==> config.mk <==
export PLATFORM = asap7
export DESIGN_NAME = perf_counter_bank
export DESIGN_NICKNAME = d
export VERILOG_FILES = /design/src/rtl/perf_counter_bank_pkg.sv /design/src/rtl/perf_counter_cell.sv /design/src/rtl/perf_counter_bank.sv
export SDC_FILE = /design/constraint.sdc
export NUM_CORES = 1
export LEC_CHECK = 0
export BUFFER_PORTS_ARGS = -buffer_cell BUFx2_ASAP7_75t_R
export CAP_MARGIN = 0
export CORE_MARGIN = 1.2
export CORE_UTILIZATION = 65
export CORNER = BC
export CTS_CLUSTER_SIZE = 16
export DETAILED_ROUTE_END_ITERATION = 12
export HOLD_SLACK_MARGIN = 8.0
export PLACE_DENSITY = 0.9
export SLEW_MARGIN = 10
export SYNTH_ARGS = -nofsm -noshare
export SYNTH_HDL_FRONTEND = slang
export SYNTH_SLANG_ARGS = --single-unit
==> constraint.sdc <==
# times in ps, capacitances in fF
create_clock -name clk -period 660 [get_ports clk]
set_clock_uncertainty 10 [all_clocks]
set_input_delay 99 -clock clk [delete_from_list [all_inputs] [get_ports clk]]
set_output_delay 99 -clock clk [all_outputs]
set_load 1 [all_outputs]
==> src/rtl/perf_counter_bank_pkg.sv <==
// Shared types and constants for the performance-counter bank.
// Carries the read-port state encoding, the snapshot sequence width and the
// fixed seven-channel export type still used by the legacy debug path.
package perf_counter_bank_pkg;

   localparam int PERF_SNAPSHOT_SEQ_WIDTH   = 8;
   localparam int PERF_LEGACY_NUM_EVENTS    = 7;
   localparam int PERF_LEGACY_COUNTER_WIDTH = 32;

   // Index width for a bank of num_events channels; never narrower than 1 bit.
   function automatic int perf_index_width(input int num_events);
      return (num_events > 1) ? $clog2(num_events) : 1;
   endfunction

   // Channel index as seen by the seven-channel debug instance.
   typedef logic [perf_index_width(PERF_LEGACY_NUM_EVENTS)-1:0] perf_event_index_t;

   // Read-port handshake states.
   typedef enum logic [0:0] {
      PERF_RD_IDLE = 1'b0,
      PERF_RD_RESP = 1'b1
   } perf_read_state_e;

   // Legacy fixed export: seven 32-bit counter fields.
   typedef logic [PERF_LEGACY_NUM_EVENTS-1:0][PERF_LEGACY_COUNTER_WIDTH-1:0] perf_counter_path_t;

endpackage : perf_counter_bank_pkg

==> src/rtl/perf_counter_cell.sv <==
// One counter channel: live counter with wrap/saturate arithmetic, a sticky
// overflow flag, and the snapshot register that the read port selects from.
module perf_counter_cell #(
   parameter int COUNTER_WIDTH = 32,
   parameter int INC_WIDTH     = 2
) (
   input  logic                     clk,
   input  logic                     rst,
   input  logic [INC_WIDTH-1:0]     inc,
   input  logic                     enable,
   input  logic                     saturate,
   input  logic                     clear,
   input  logic                     capture,
   output logic [COUNTER_WIDTH-1:0] snap_value,
   output logic                     snap_overflow
);

   logic [COUNTER_WIDTH-1:0] cnt;
   logic                     overflow;
   logic [COUNTER_WIDTH:0]   sum;
   logic                     carry;

   // One extra bit on the adder exposes the carry that marks an overflow.
   assign sum   = {1'b0, cnt} + {{(COUNTER_WIDTH + 1 - INC_WIDTH){1'b0}}, inc};
   assign carry = sum[COUNTER_WIDTH];

   // Live counter and sticky overflow: clear beats increment, disabled holds.
   always_ff @(posedge clk) begin
      // NOTE: non-blocking assignments so every register samples pre-edge values.
      if (rst) begin
         cnt      <= '0;
         overflow <= 1'b0;
      end else if (clear) begin
         cnt      <= '0;
         overflow <= 1'b0;
      end else if (enable) begin
         cnt <= (carry && saturate) ? {COUNTER_WIDTH{1'b1}} : sum[COUNTER_WIDTH-1:0];
         if (carry) begin
            overflow <= 1'b1;
         end
      end
   end

   // Snapshot register: captures the value before this cycle's update or clear.
   always_ff @(posedge clk) begin
      // NOTE: snapshots are reset too, because reads after reset must return 0.
      if (rst) begin
         snap_value    <= '0;
         snap_overflow <= 1'b0;
      end else if (capture) begin
         snap_value    <= cnt;
         snap_overflow <= overflow;
      end
   end

endmodule : perf_counter_cell

==> src/rtl/perf_counter_bank.sv <==
// Parametrised performance-counter bank. Holds the window counter, the
// snapshot sequence counter and the indexed read FSM; the per-channel
// counters live in perf_counter_cell instances.
module perf_counter_bank
   import perf_counter_bank_pkg::*;
#(
   parameter int NUM_EVENTS    = 7,
   parameter int COUNTER_WIDTH = 32,
   parameter int INC_WIDTH     = 2
) (
   input  logic                                    clk,
   input  logic                                    rst,
   input  logic [NUM_EVENTS*INC_WIDTH-1:0]         eventInc,
   input  logic [NUM_EVENTS-1:0]                   enableMask,
   input  logic                                    saturate,
   input  logic                                    clearReq,
   input  logic                                    snapshotReq,
   input  logic [COUNTER_WIDTH-1:0]                windowLength,
   input  logic                                    rdReqValid,
   input  logic [perf_index_width(NUM_EVENTS)-1:0] rdIndex,
   output logic                                    rdReqReady,
   output logic                                    rdRespValid,
   input  logic                                    rdRespReady,
   output logic [COUNTER_WIDTH-1:0]                rdData,
   output logic                                    rdOverflow,
   output logic                                    snapshotDone,
   output logic [PERF_SNAPSHOT_SEQ_WIDTH-1:0]      snapshotSeq
);

   localparam int IDX_W = perf_index_width(NUM_EVENTS);

   logic [COUNTER_WIDTH-1:0] win_cnt;
   logic                     win_expire;
   logic                     clear_all;
   logic                     capture;

   logic [COUNTER_WIDTH-1:0] snap_data [NUM_EVENTS];
   logic [NUM_EVENTS-1:0]    snap_ovf;

   logic [COUNTER_WIDTH-1:0] sel_data;
   logic                     sel_ovf;

   perf_read_state_e         rd_state;

   // Expiry uses >= so shrinking windowLength below the running count still fires.
   assign win_expire = (windowLength != '0) && (win_cnt >= (windowLength - COUNTER_WIDTH'(1)));
   assign clear_all  = clearReq || win_expire;
   assign capture    = snapshotReq || win_expire;

   // Per-channel counters, overflow flags and snapshot registers.
   for (genvar i = 0; i < NUM_EVENTS; i++) begin : g_cell
      perf_counter_cell #(
         .COUNTER_WIDTH (COUNTER_WIDTH),
         .INC_WIDTH     (INC_WIDTH)
      ) u_cell (
         .clk           (clk),
         .rst           (rst),
         .inc           (eventInc[i*INC_WIDTH +: INC_WIDTH]),
         .enable        (enableMask[i]),
         .saturate      (saturate),
         .clear         (clear_all),
         .capture       (capture),
         .snap_value    (snap_data[i]),
         .snap_overflow (snap_ovf[i])
      );
   end

   // Window counter: runs while windowing is enabled, restarts on any clear.
   always_ff @(posedge clk) begin
      if (rst || clear_all) begin
         win_cnt <= '0;
      end else if (windowLength != '0) begin
         win_cnt <= win_cnt + COUNTER_WIDTH'(1);
      end
   end

   // Snapshot pulse and sequence number, both visible the cycle after capture.
   always_ff @(posedge clk) begin
      if (rst) begin
         snapshotDone <= 1'b0;
         snapshotSeq  <= '0;
      end else begin
         snapshotDone <= capture;
         if (capture) begin
            snapshotSeq <= snapshotSeq + PERF_SNAPSHOT_SEQ_WIDTH'(1);
         end
      end
   end

   // Snapshot read mux; indices past the last channel return zero.
   always_comb begin
      // NOTE: defaults first so no path through the loop leaves a latch.
      sel_data = '0;
      sel_ovf  = 1'b0;
      for (int i = 0; i < NUM_EVENTS; i++) begin
         if (rdIndex == IDX_W'(i)) begin
            sel_data = snap_data[i];
            sel_ovf  = snap_ovf[i];
         end
      end
   end

   assign rdReqReady = !rst && (rd_state == PERF_RD_IDLE);

   // Read FSM: latch the selected snapshot on accept, hold it until consumed.
   always_ff @(posedge clk) begin
      if (rst) begin
         rd_state    <= PERF_RD_IDLE;
         rdRespValid <= 1'b0;
         rdData      <= '0;
         rdOverflow  <= 1'b0;
      end else begin
         case (rd_state)
            PERF_RD_IDLE: begin
               if (rdReqValid) begin
                  rdData      <= sel_data;
                  rdOverflow  <= sel_ovf;
                  rdRespValid <= 1'b1;
                  rd_state    <= PERF_RD_RESP;
               end
            end
            PERF_RD_RESP: begin
               if (rdRespReady) begin
                  rdRespValid <= 1'b0;
                  rd_state    <= PERF_RD_IDLE;
               end
            end
            default: begin
               rdRespValid <= 1'b0;
               rd_state    <= PERF_RD_IDLE;
            end
         endcase
      end
   end

endmodule : perf_counter_bank

* Word-level counts from Yosys, hierarchy flattened
Index checks and enable logic that the tools add are counted.
** Cells by class
- Add/subtract/negate cells :: 10
- Magnitude comparators :: 1
- Equality and inequality tests :: 8
- Muxes and demuxes :: 27
- Bitwise gates (word level) :: 1
- Reduce and logical (&&, ||, !) cells :: 25
** Operator list (count)
- two-way mux 32 bit :: 14
- adder 32 x 2 -> 33 bit :: 7
- adder 32 x 1 -> 32 bit (second input constant) :: 1
- greater-or-equal comparator 32 bit :: 1
- nonzero test 32 bit :: 1
- subtractor 32 x 1 -> 32 bit (second input constant) :: 1
- AND reduction 2 bit :: 9
- two-way mux 1 bit :: 11
- == test 3 bit (second input constant) :: 3
- logical AND 1 bit :: 9
- adder 8 x 1 -> 8 bit (second input constant) :: 1
- == test 3 x 2 -> 1 bit (second input constant) :: 2
- inequality test 2 bit (second input constant) :: 2
- one-hot mux 1 bit (2 select lines) :: 2
- == test 3 x 1 -> 1 bit (second input constant) :: 1
- logical NOT 3 bit :: 1
- logical OR 1 bit :: 3
- OR reduction 2 bit :: 1
- logical NOT 1 bit :: 1
- NOT 1 bit :: 1
** Storage, ports and cells
- Register bits :: 538
- Input port bits :: 63
- Output and inout bits :: 44
- Word-level logic and storage cells :: 107

* Longest topological paths before layout
Gate-level depths: netlist of run 1.
- Depth after elaboration :: 8
- Depth in mapped cells :: 18
- Mapped depth without buffers :: 15

* Cells and area by module
From an unflattened synthesis of run 1, not the netlist that was laid out.
** Unflattened totals
- Cell total of the unflattened synthesis :: 2967
- Area total of the unflattened synthesis :: 397.786 µm²
** Modules (own cells, without submodules)
- perf_counter_cell (g_cell[0].u_cell ...) :: instances 6, cells each 315, area each 43.376 µm²
- perf_counter_bank :: instances 1, cells each 746, area each 92.393 µm²
- perf_counter_cell (g_cell[6].u_cell) :: instances 1, cells each 331, area each 45.140 µm²

* Least setup slack after synthesis of run 1
OpenSTA, ideal clock, no wires.
- Kind :: input to register
- From :: in windowLength[4]
- To :: reg g_cell[0].u_cell.snap_value[10]
- Arrival :: 474.2 ps
- Required time :: 639.9 ps
- Slack :: 165.7 ps
- Stages on the path :: 17
- Path buffers :: 5
- Cells stage by stage :: OR5x1 -> BUFx3 -> OR4x1 -> OR4x1 -> BUFx3 -> XNOR2x2 -> XOR2x2 -> AND5x1 -> AND4x1 -> OA21x2 -> OA33x2 -> OR2x2 -> BUFx3 -> BUFx4f -> BUFx3 -> NAND2x1 -> OA211x2
** Between the ends
- Word-level cells in the longest chain between the ends :: 4
** RTL lines
- start: declaration :: line perf_counter_bank.sv:18 : input logic [COUNTER_WIDTH-1:0] windowLength,
- subtractor 32 x 1 -> 32 bit :: line perf_counter_bank.sv:46 : assign win_expire = (windowLength != '0) && (win_cnt >= (windowLength - COUNTER_WIDTH'(1)));
- greater-or-equal comparator 32 bit :: line perf_counter_bank.sv:46
- logical AND 1 bit * :: line perf_counter_bank.sv:46
- logical OR 1 bit * :: line perf_counter_bank.sv:48 : assign capture = snapshotReq || win_expire;
- end signal: assignment :: line perf_counter_cell.sv:51 : snap_value <= cnt;
- end: declaration :: line perf_counter_cell.sv:14 : output logic [COUNTER_WIDTH-1:0] snap_value,
Every way passes the cells marked *; elsewhere a longest branch is shown, timed or not.
A chain may end at the register's enable or synchronous reset.

* Worst setup path in the final report of run 1
- From :: in windowLength[2]
- To :: reg snapshotSeq[1]
** Between the ends
- Word-level cells in the longest chain between the ends :: 4
** RTL lines
- subtractor 32 x 1 -> 32 bit :: line perf_counter_bank.sv:46
- greater-or-equal comparator 32 bit :: line perf_counter_bank.sv:46
- logical AND 1 bit * :: line perf_counter_bank.sv:46
- logical OR 1 bit * :: line perf_counter_bank.sv:48
- end signal: assignment :: line perf_counter_bank.sv:85 : snapshotSeq <= snapshotSeq + PERF_SNAPSHOT_SEQ_WIDTH'(1);
- end: declaration :: line perf_counter_bank.sv:27 : output logic [PERF_SNAPSHOT_SEQ_WIDTH-1:0] snapshotSeq
Marks and branches as above.

==> results.md, run 1 <==
- Status: finished, final reports clean
- Reg-to-reg startpoint: g_cell[6].u_cell.cnt[0]
- Period utilization: 80.0%
- Cts repair resizes: 0
- Leakage power: 263 nW
- R2R Path End: g_cell[6].u_cell.cnt[5]
- Worst Setup EP: snapshotSeq[1]
- R2R setup slack: 161 ps
- Seq/Total Area, Yosys: 40.8%
- Initial Util: 66.0%
- Max-Cap Viols: 0
- Register-to-Register Path Depth: 14
- Vias per inst: 8.50
- Area of the mapped netlist: 384 sq um
- Crit path capture type: register
- Ratio of cells with drive above 1 in the final layout: 40.2%
- Sequential share of power: 52.3%
- Final Max Slew Viols: 0
- CTS tree: done
- Final min period: 528 ps
- Vias in the first global route: 23331
- Post-layout instance area: 398 sq um
- Setup crit start: windowLength[2]
- DP Worst Slack: 78.3 ps
- Final instance count without filler cells: 3019
- RD Place Congestion: 0.594
- Gr ovfl total: 0
- Clock-pin slew on the worst setup and hold paths: 11 ps
- Placed Cells: 2976
- Clock root cell: BUFx8
- Max VDD drop: 3.19 mV
- Synth cell types: 40
- FP Rows: 89
- YS warnings: 1
- RSZ-0062 raised after global routing: no
- Net Sw Frac: 23.6%
- Vias post-DR: 25648
- Routed WL per cell: 2.61 um
- Syn nets: 2931
- Mapped Avg Cell Area: 0.134 sq um
- CTS Hold Bufs: 0
- DRC: 0
- M4 WL: 986 um
- Internal power: 1.89 mW
- Die footprint: 714 sq um
- Crit path kind: input port to register
- Setup Total Neg Slack: 0 ps
- Combinational Power Share: 8.4%
- Top cells by area, synth: DFFHQNx1 (41%), OA211x2 (9.4%), NAND2x1 (6.2%), OA21x2 (6.1%), XOR2x2 (6.1%)
- Fin nets: 2909
- Worst hold-check path type: register to register
- Primary FF master, synth: DFFHQNx1
- Die Y: 26.7 um
- Pin count of the biggest net entering global routing: 123
- First-pass GRT wire length: 12100 um
- Largest area contributor in the netlist: DFFHQNx1
- Slew HR: 29.6%
- Total GRT Usage: 13.0%
- WP data required: 711 ps
- H-tree depth: 2
- Num CTS Buffers: 39
- Placed inst area: 385 sq um
- Total routed wirelength: 7890 um
- Hpwl dp: 5650 um
- Core area: 583 sq um
- Async SR Flop Fraction: 0%
- PwrDens: 6230 nW/um^2
- Worst setup margin: 132 ps
- Die Width: 26.7 um
- Post-layout util: 68.3%
- 1st-iter DRT viols: 830
- Sw Pwr: 0.585 mW
- Commonest cells after routing, fill and taps aside: DFFHQNx1 (538), INVx1 (358), OA211x2 (310)
- Antenna Nets Post-Route: 0
- WHS: 28.3 ps
- Clk sinks: 538
- Clk buf depth: 3
- Total Power: 2.48 mW
- Drt first pass iters: 4
- Clock share of power: 39.3%
- Setup bufs post-CTS: 0
- Actual slew at the worst max-slew pin: 225 ps
- M3 wire length: 3990 um
- Final Setup Violations: 0
- Synth Register Bits: 538
- Most common cell after layout, fill and taps aside: DFFHQNx1
- Mapped Cells: 2861
- Clock Latency Late Sink: 74 ps
- FMAX: 1890 MHz
- # port buffers: 106
- P&R area growth vs syn: 3.54%
- Antenna diodes: 0
- Worst Path Max Fanout: 59
- CP arrival: 579 ps
- # IOs: 107
- Element type at the critical path start: input port
- Final Hold Violating Endpoints: 0
- Share of the synthesized area in the top cell type: 40.8%
- Wl on M2: 2670 um
==> critical path, cell delays in order <==
cell and delay (ps):
BUFx2 16, OR5x1 49, OR4x1 54, OR4x1 49
XNOR2x2 30, XOR2x2 26, AND5x1 33, AND4x1 24
OA21x2 16, OA33x2 26, OR2x6 34, BUFx6f 40
AO21x1 22, OA211x2 19
==> sequential cells by signal (all words and copies together), names as in the netlist <==
| register | count |
|---|---|
| g_cell.u_cell.cnt | 224 |
| g_cell.u_cell.overflow | 7 |
| g_cell.u_cell.snap_overflow | 7 |
| g_cell.u_cell.snap_value | 224 |
| rdData | 32 |
| rdOverflow | 1 |
| rdRespValid | 1 |
| rd_state | 1 |
| snapshotDone | 1 |
| snapshotSeq | 8 |
| win_cnt | 32 |
==> Yosys cell counts, types with 5 or more instances <==
cell type and n:
BUFx2 151, DFFHQNx1 538, OR4x1 84, BUFx4f 8
AO21x1 31, INVx1 359, OA211x2 310, AND4x1 10
OR5x1 38, FAx1 7, NOR2x1 52, OA21x2 230
XNOR2x2 63, NAND2x1 272, OAI21x1 61, OR2x2 79
OR3x1 151, AND2x2 61, MAJx2 5, AOI21x1 5
NOR3x1 8, BUFx3 26, XOR2x2 146, OA22x2 67
AO221x1 38, AND3x1 30
==> power by group through the flow <==
stage | combinational, mW | sequential, mW | clock, mW
finish | 0.207 | 1.30 | 0.975
global route | 0.216 | 1.30 | 1.00
CTS | 0.205 | 1.30 | 0.971
detailed placement | 0.204 | 1.33 | 0
global placement | 0.200 | 1.33 | 0
floorplan | 0.171 | 1.32 | 0
==> cell families (layout without fill, tap and decap cells) <==
group | Yosys count | after routing | share of synthesized area, %
compound gates | 760 | 760 | 22.9
xor+xnor | 209 | 209 | 8.72
fa+ha+maj | 12 | 12 | 0.542
buf+inv | 551 | 531 | 8.14
flops | 538 | 538 | 40.8
simple gates | 791 | 791 | 18.9
==> worst min-delay path by stage <==
stage                                    from                        end  slack (ps)  cells after the start
global route        g_cell[2].u_cell.overflow  g_cell[2].u_cell.overflow          30                      1
floorplan           g_cell[5].u_cell.overflow  g_cell[5].u_cell.overflow          25                      1
global placement    g_cell[5].u_cell.overflow  g_cell[5].u_cell.overflow          27                      1
CTS                 g_cell[5].u_cell.overflow  g_cell[5].u_cell.overflow          28                      1
finish              g_cell[5].u_cell.overflow  g_cell[5].u_cell.overflow          28                      1
detailed placement  g_cell[5].u_cell.overflow  g_cell[5].u_cell.overflow          28                      1
==> cell type report <==
class                           count  area (sq um)
Clock buffer                       40          12.1
Clock inverter                      3         0.627
Fill cell                        2593           185
Inverter                          359          15.7
Multi-Input combinational cell   1772           197
Sequential cell                   538           157
Tap cell                          178          5.19
Timing Repair Buffer              129          11.0
==> metal layers <==
metal,up-vias,part of all wire [%],track usage [%]
M7,-,0,0
M6,0,0.025,0
M5,2,3.1,2.70
M4,197,12,2.94
M3,1846,51,27.7
M2,13884,34,29.8
M1,9719,-,-
No activity file was read; power rests on OpenSTA's default activity.
==> run 2: changes to the inputs <==
CORE_UTILIZATION = 62   (was 65)
PLACE_DENSITY = 0.87   (was 0.9)
clock period = 550 ps   (was 660 ps; I/O delays follow)
==> run 2 against run 1 <==
- global-route usage fell by 0.39 points
- largest power group unchanged
- highest routed layer is now M5
- non-clock buffer count rose by 17
- wire length rose by 1.9%
- worst setup slack got worse by 76 ps
==> results.md, run 2 (synthesized netlist as in run 1, its figures left out) <==
- Status: finished, final reports clean
- Core area: 610 sq um (+4.8%)
- Critical Path, Cell by Cell: BUFx2 > OR4x1 > OR4x1 > BUFx3 > OR3x1 > OA33x2 > AND4x1 > AND5x1 > AND3x1 > AO221x1 > OA33x2 > OR2x6 > BUFx24 > NAND2x1 > OA211x2
- Crit path capture type: register
- Clk sinks: 538 (unchanged)
- First-pass GRT wire length: 12200 um (+0.91%)
- P&R area growth vs syn: 3.91%
- CP max stage cell: OR4x1
- Most common cell after layout, fill and taps aside: DFFHQNx1
- Placed Cells: 2997 (+0.71%)
- Max VDD drop: 3.03 mV (-5.0%)
- Final instance count without filler cells: 3040 (+0.70%)
- Total routed wirelength: 8040 um (+1.9%)
- Leakage power: 264 nW (+0.55%)
- Initial Util: 63.0% (-3.0 points)
- Clock root cell: BUFx8
- # IOs: 107 (unchanged)
- Commonest cells after routing, fill and taps aside: DFFHQNx1 (538), INVx1 (358), OA211x2 (310)
- Max incr delay on CP: 39 ps (-15 ps)
- H-tree depth: 2 (unchanged)
- Setup Total Neg Slack: 0 ps (unchanged)
- CP bufs+invs: 3 (+1)
- Vias per inst: 8.45 (-0.52%)
- Actual slew at the worst max-slew pin: 244 ps (+19.0 ps)
- Pin count of the biggest net entering global routing: 111 (-9.8%)
- Ratio of cells with drive above 1 in the final layout: 40.5% (+0.36 points)
- Hpwl dp: 5710 um (+1.1%)
- Total GRT Usage: 12.6% (-0.39 points)
- Die footprint: 745 sq um (+4.4%)
- FP Rows: 91 (+2.2%)
- CTS tree: done
- CTS Hold Bufs: 0 (unchanged)
- DRC: 0 (unchanged)
- Antenna diodes: 0 (unchanged)
- Max-Cap Viols: 0 (unchanged)
- Die Y: 27.3 um (+2.2%)
- Num CTS Buffers: 39 (unchanged)
- Antenna Nets Post-Route: 0 (unchanged)
- PwrDens: 7440 nW/um^2 (+20%)
- Crit path kind: input port to register
- Regs by FF count: g_cell.u_cell.cnt x224, g_cell.u_cell.snap_value x224
- Final Setup Violations: 0 (unchanged)
- Family with the most delay on the worst path: simple AND/OR/NAND/NOR gates
- Post-layout instance area: 400 sq um (+0.36%)
- Gr ovfl total: 0 (unchanged)
- 1st-iter DRT viols: 896 (+8.0%)
- Cts repair resizes: 0 (unchanged)
- Post-layout util: 65.5% (-2.9 points)
- RSZ-0062 raised after global routing: no
- Final Hold Violating Endpoints: 0 (unchanged)
- Vias post-DR: 25691 (+0.17%)
- Clock-pin slew on the worst setup and hold paths: 11 ps (about the same)
- M4 WL: 988 um (+0.20%)
- Final Max Slew Viols: 0 (unchanged)
- Wl on M2: 2740 um (+2.7%)
- WP data required: 601 ps (-110 ps)
- Drt first pass iters: 5 (+1)
- Worst hold-check path type: input port to register
- Placed inst area: 387 sq um (+0.37%)
- Setup bufs post-CTS: 0 (unchanged)
- Vias in the first global route: 23329 (-0.0086%)
- Die Width: 27.3 um (+2.2%)
- # port buffers: 106 (unchanged)
- Routed WL per cell: 2.65 um (+1.2%)
- Element type at the critical path start: input port
- RD Place Congestion: 0.615 (+3.4%)
- Period utilization: 89.7%
- CP arrival: 544 ps (-35 ps)
- Clk buf depth: 3 (unchanged)
- Slew HR: 23.7% (-5.9 points)
- M3 wire length: 4120 um (+3.1%)
- Fin nets: 2926 (+0.58%)
- Total Power: 2.97 mW (+20%)
- FMAX: 2030 MHz
- R2R setup slack: 68 ps (-93 ps)
- Final min period: 493 ps
- Clock Latency Late Sink: 75 ps (about the same)
- Worst Path Max Fanout: 72 (+22%)
[run 2: metal layers]
metal  vias to the layer above  part of all wire (%)  GRT usage, %
M1                        9752                     -             -
M2                       13871                    34          28.8
M3                        1892                    51          27.1
M4                         176                    12          3.01
M5                           0                   2.5          2.40
M6                           0                     0             0
M7                           -                     0             0
[run 2: layout make-up]
type	count	area, sq um
fillers	2778	211
multi-input cells	1772	197
inverters	359	15.7
well taps	182	5.31
flip-flops and latches	538	157
repair buffers	146	12.3
clock buffers	40	12.1
clock inverters	3	0.627
[run 2: report_power, final]
group | leakage, nW | switching [mW] | internal, mW
Sequential | 88.0 | 0.0311 | 1.52
Combinational | 163 | 0.132 | 0.117
Clock | 12.6 | 0.539 | 0.630
Total | 264 | 0.703 | 2.27
[run 2: worst min-delay path, stage by stage]
cell and delay (ps):
BUFx2 11, NOR2x1 6, OA21x2 16
[run 2: final timing paths]
path,from,endpoint,cells after the start
worst max register to register,g_cell[5].u_cell.cnt[0],g_cell[5].u_cell.cnt[31],16
worst min register to register,g_cell[5].u_cell.overflow,g_cell[5].u_cell.overflow,1
worst min-delay path,rdRespReady,rdRespValid,3
worst max-delay path,windowLength[9],g_cell[1].u_cell.snap_value[21],15
[run 2: per-stage QoR]
step,worst slack (ps),hold WS [ps]
final,56.6,21.3
after global routing,61.7,16.3
after CTS,79.2,17.7
after detailed placement,23.7,26.6
after global placement,30.4,26.7
after floorplan,72.2,25.4
==> run 3: changes to the inputs <==
CELL_PAD_IN_SITES_DETAIL_PLACEMENT = 0   (was not set)
CELL_PAD_IN_SITES_GLOBAL_PLACEMENT = 1   (was not set)
CORE_UTILIZATION = 50   (was 62)
PLACE_DENSITY = 0.86   (was 0.87)
==> run 3 against run 2 <==
- the flow now finishes with violations (max-slew violations)
- sequential cell count stayed put
- hold slack better by 0.54 ps
- combinational power hardly changed
- clock power hardly changed
- critical path depth is 1 lower
- global-route usage is 1.9 points lower
- sequential power hardly changed
- worst setup slack better by 13 ps
- die area is 22% higher
- wire length is 3.6% higher
- critical path type unchanged
- largest power group unchanged
==> results.md, run 3 (synthesized netlist as in run 1, its figures left out) <==
- Crit path capture type: register
- Vias in the first global route: 22510 (-3.5%)
- Clock-pin slew on the worst setup and hold paths: 11 ps (about the same)
- Cts repair resizes: 0 (unchanged)
- Final instance count without filler cells: 3122 (+2.7%)
- CTS Hold Bufs: 0 (unchanged)
- Leakage power: 265 nW (+0.18%)
- Vias post-DR: 25496 (-0.76%)
- Worst hold-check path type: input port to register
- Placed Cells: 3079 (+2.7%)
- FMAX: 2080 MHz (+2.7%)
- Setup bufs post-CTS: 0 (unchanged)
- Ratio of cells with drive above 1 in the final layout: 40.7% (+0.17 points)
- Antenna diodes: 0 (unchanged)
- H-tree depth: 2 (unchanged)
- 1st-iter DRT viols: 836 (-6.7%)
- Routed WL per cell: 2.67 um (+0.90%)
- Final min period: 480 ps (-13.0 ps)
- Element type at the critical path start: input port
- Most common cell after layout, fill and taps aside: DFFHQNx1
- PwrDens: 7420 nW/um^2 (-0.37%)
- Initial Util: 50.5% (-13 points)
- P&R area growth vs syn: 4.65%
- Pin count of the biggest net entering global routing: 183 (+65%)
- Clk sinks: 538 (unchanged)
- Post-layout instance area: 402 sq um (+0.72%)
- WP data required: 608 ps (+7 ps)
- Regs by FF count: g_cell.u_cell.cnt x224, g_cell.u_cell.snap_value x224
- Final Max Slew Viols: 131 (+131)
- Total GRT Usage: 10.7% (-1.9 points)
- Crit path kind: input port to register
- Total Power: 2.98 mW (+0.34%)
- Fin nets: 2934 (+0.27%)
- Final Setup Violations: 0 (unchanged)
- Setup Total Neg Slack: 0 ps (unchanged)
- Worst Path Max Fanout: 59 (-18%)
- First-pass GRT wire length: 12400 um (+1.7%)
- Hpwl dp: 5970 um (+4.5%)
- Clk buf depth: 3 (unchanged)
- Slew HR: -45.6% (-69 points)
- Drt first pass iters: 6 (+1)
- Die Y: 30.1 um (+10%)
- Vias per inst: 8.17 (-3.4%)
- FP Rows: 102 (+12%)
- Actual slew at the worst max-slew pin: 466 ps (+222 ps)
- Final Hold Violating Endpoints: 0 (unchanged)
- Placed inst area: 390 sq um (+0.74%)
- DRC: 0 (unchanged)
- Max VDD drop: 3.09 mV (+2.0%)
- Clock root cell: BUFx8
- Clock Latency Late Sink: 74 ps (about the same)
- Antenna Nets Post-Route: 0 (unchanged)
- Num CTS Buffers: 39 (unchanged)
- Commonest cells after routing, fill and taps aside: DFFHQNx1 (538), INVx1 (358), OA211x2 (310)
- Period utilization: 87.3% (-2.4 points)
- Post-layout util: 52.8% (-13 points)
- Total routed wirelength: 8330 um (+3.6%)
- Status: complete, but fails checks
- # port buffers: 106 (unchanged)
- Max-Cap Viols: 0 (unchanged)
- Violated checks: max-slew violations
- RD Place Congestion: 0.586 (-4.7%)
- Gr ovfl total: 0 (unchanged)
- # IOs: 107 (unchanged)
- Die Width: 30.1 um (+10%)
- CP arrival: 538 ps (-6 ps)
- Die footprint: 908 sq um (+22%)
- RSZ-0062 raised after global routing: no
- Core area: 761 sq um (+25%)
- CTS tree: done
run 3: cell count changes in the layout (fill, tap and decap cells not counted), sizes merged:
cell	before	now
BUF	186	194
run 3: metal layers:
layer,vias to the layer above,wire length (um),GRT usage [%],part of all wire (%)
M7,-,0,0,0
M3,1426,4100,22.0,49
M1,9768,-,-,-
M6,0,0,0,0
M4,125,770,2.25,9.2
M5,0,164,1.57,2.0
M2,14177,3300,26.2,40
run 3: critical path, cell delays in order:
cell and delay (ps):
BUFx2 16, OR4x1 39, OR4x1 34, BUFx3 26, OR3x1 35, NAND3x1 16, AND4x1 22, AND5x1 34
AND4x1 24, OA21x2 16, OA33x2 27, NOR3x2 28, BUFx6f 29, AND2x2 44
run 3: power breakdown:
| part | switching (mW) | internal, mW |
|---|---|---|
| clock | 0.544 | 0.630 |
| sequential | 0.0332 | 1.52 |
| combinational | 0.132 | 0.121 |
run 3: stage by stage:
| step | hold slack [ps] | worst slack, ps |
|---|---|---|
| floorplan | 25.4 | 72.2 |
| finish | 21.9 | 69.6 |
| detailed placement | 27.2 | 31.3 |
| CTS | 17.9 | 84.2 |
| global route | 17.3 | 65.5 |
| global placement | 27.1 | 35.5 |
run 3: path summary, 6_finish.rpt:
kind / start / cells after the start / endpoint / slack (ps)
max: windowLength[9] / 14 / g_cell[0].u_cell.cnt[16] / 70
min: rdRespReady / 3 / rdRespValid / 22
max reg2reg: g_cell[5].u_cell.cnt[0] / 16 / g_cell[5].u_cell.cnt[6] / 77
min reg2reg: g_cell[5].u_cell.overflow / 1 / g_cell[5].u_cell.overflow / 28
run 3: final cells by class:
class	instances	area (sq um)
inverter	359	15.7
timing repair buffer	154	13.0
sequential	538	157
tap	256	7.46
clock inverter	3	0.627
multi-input combinational	1772	197
clock buffer	40	12.1
fill	3673	359
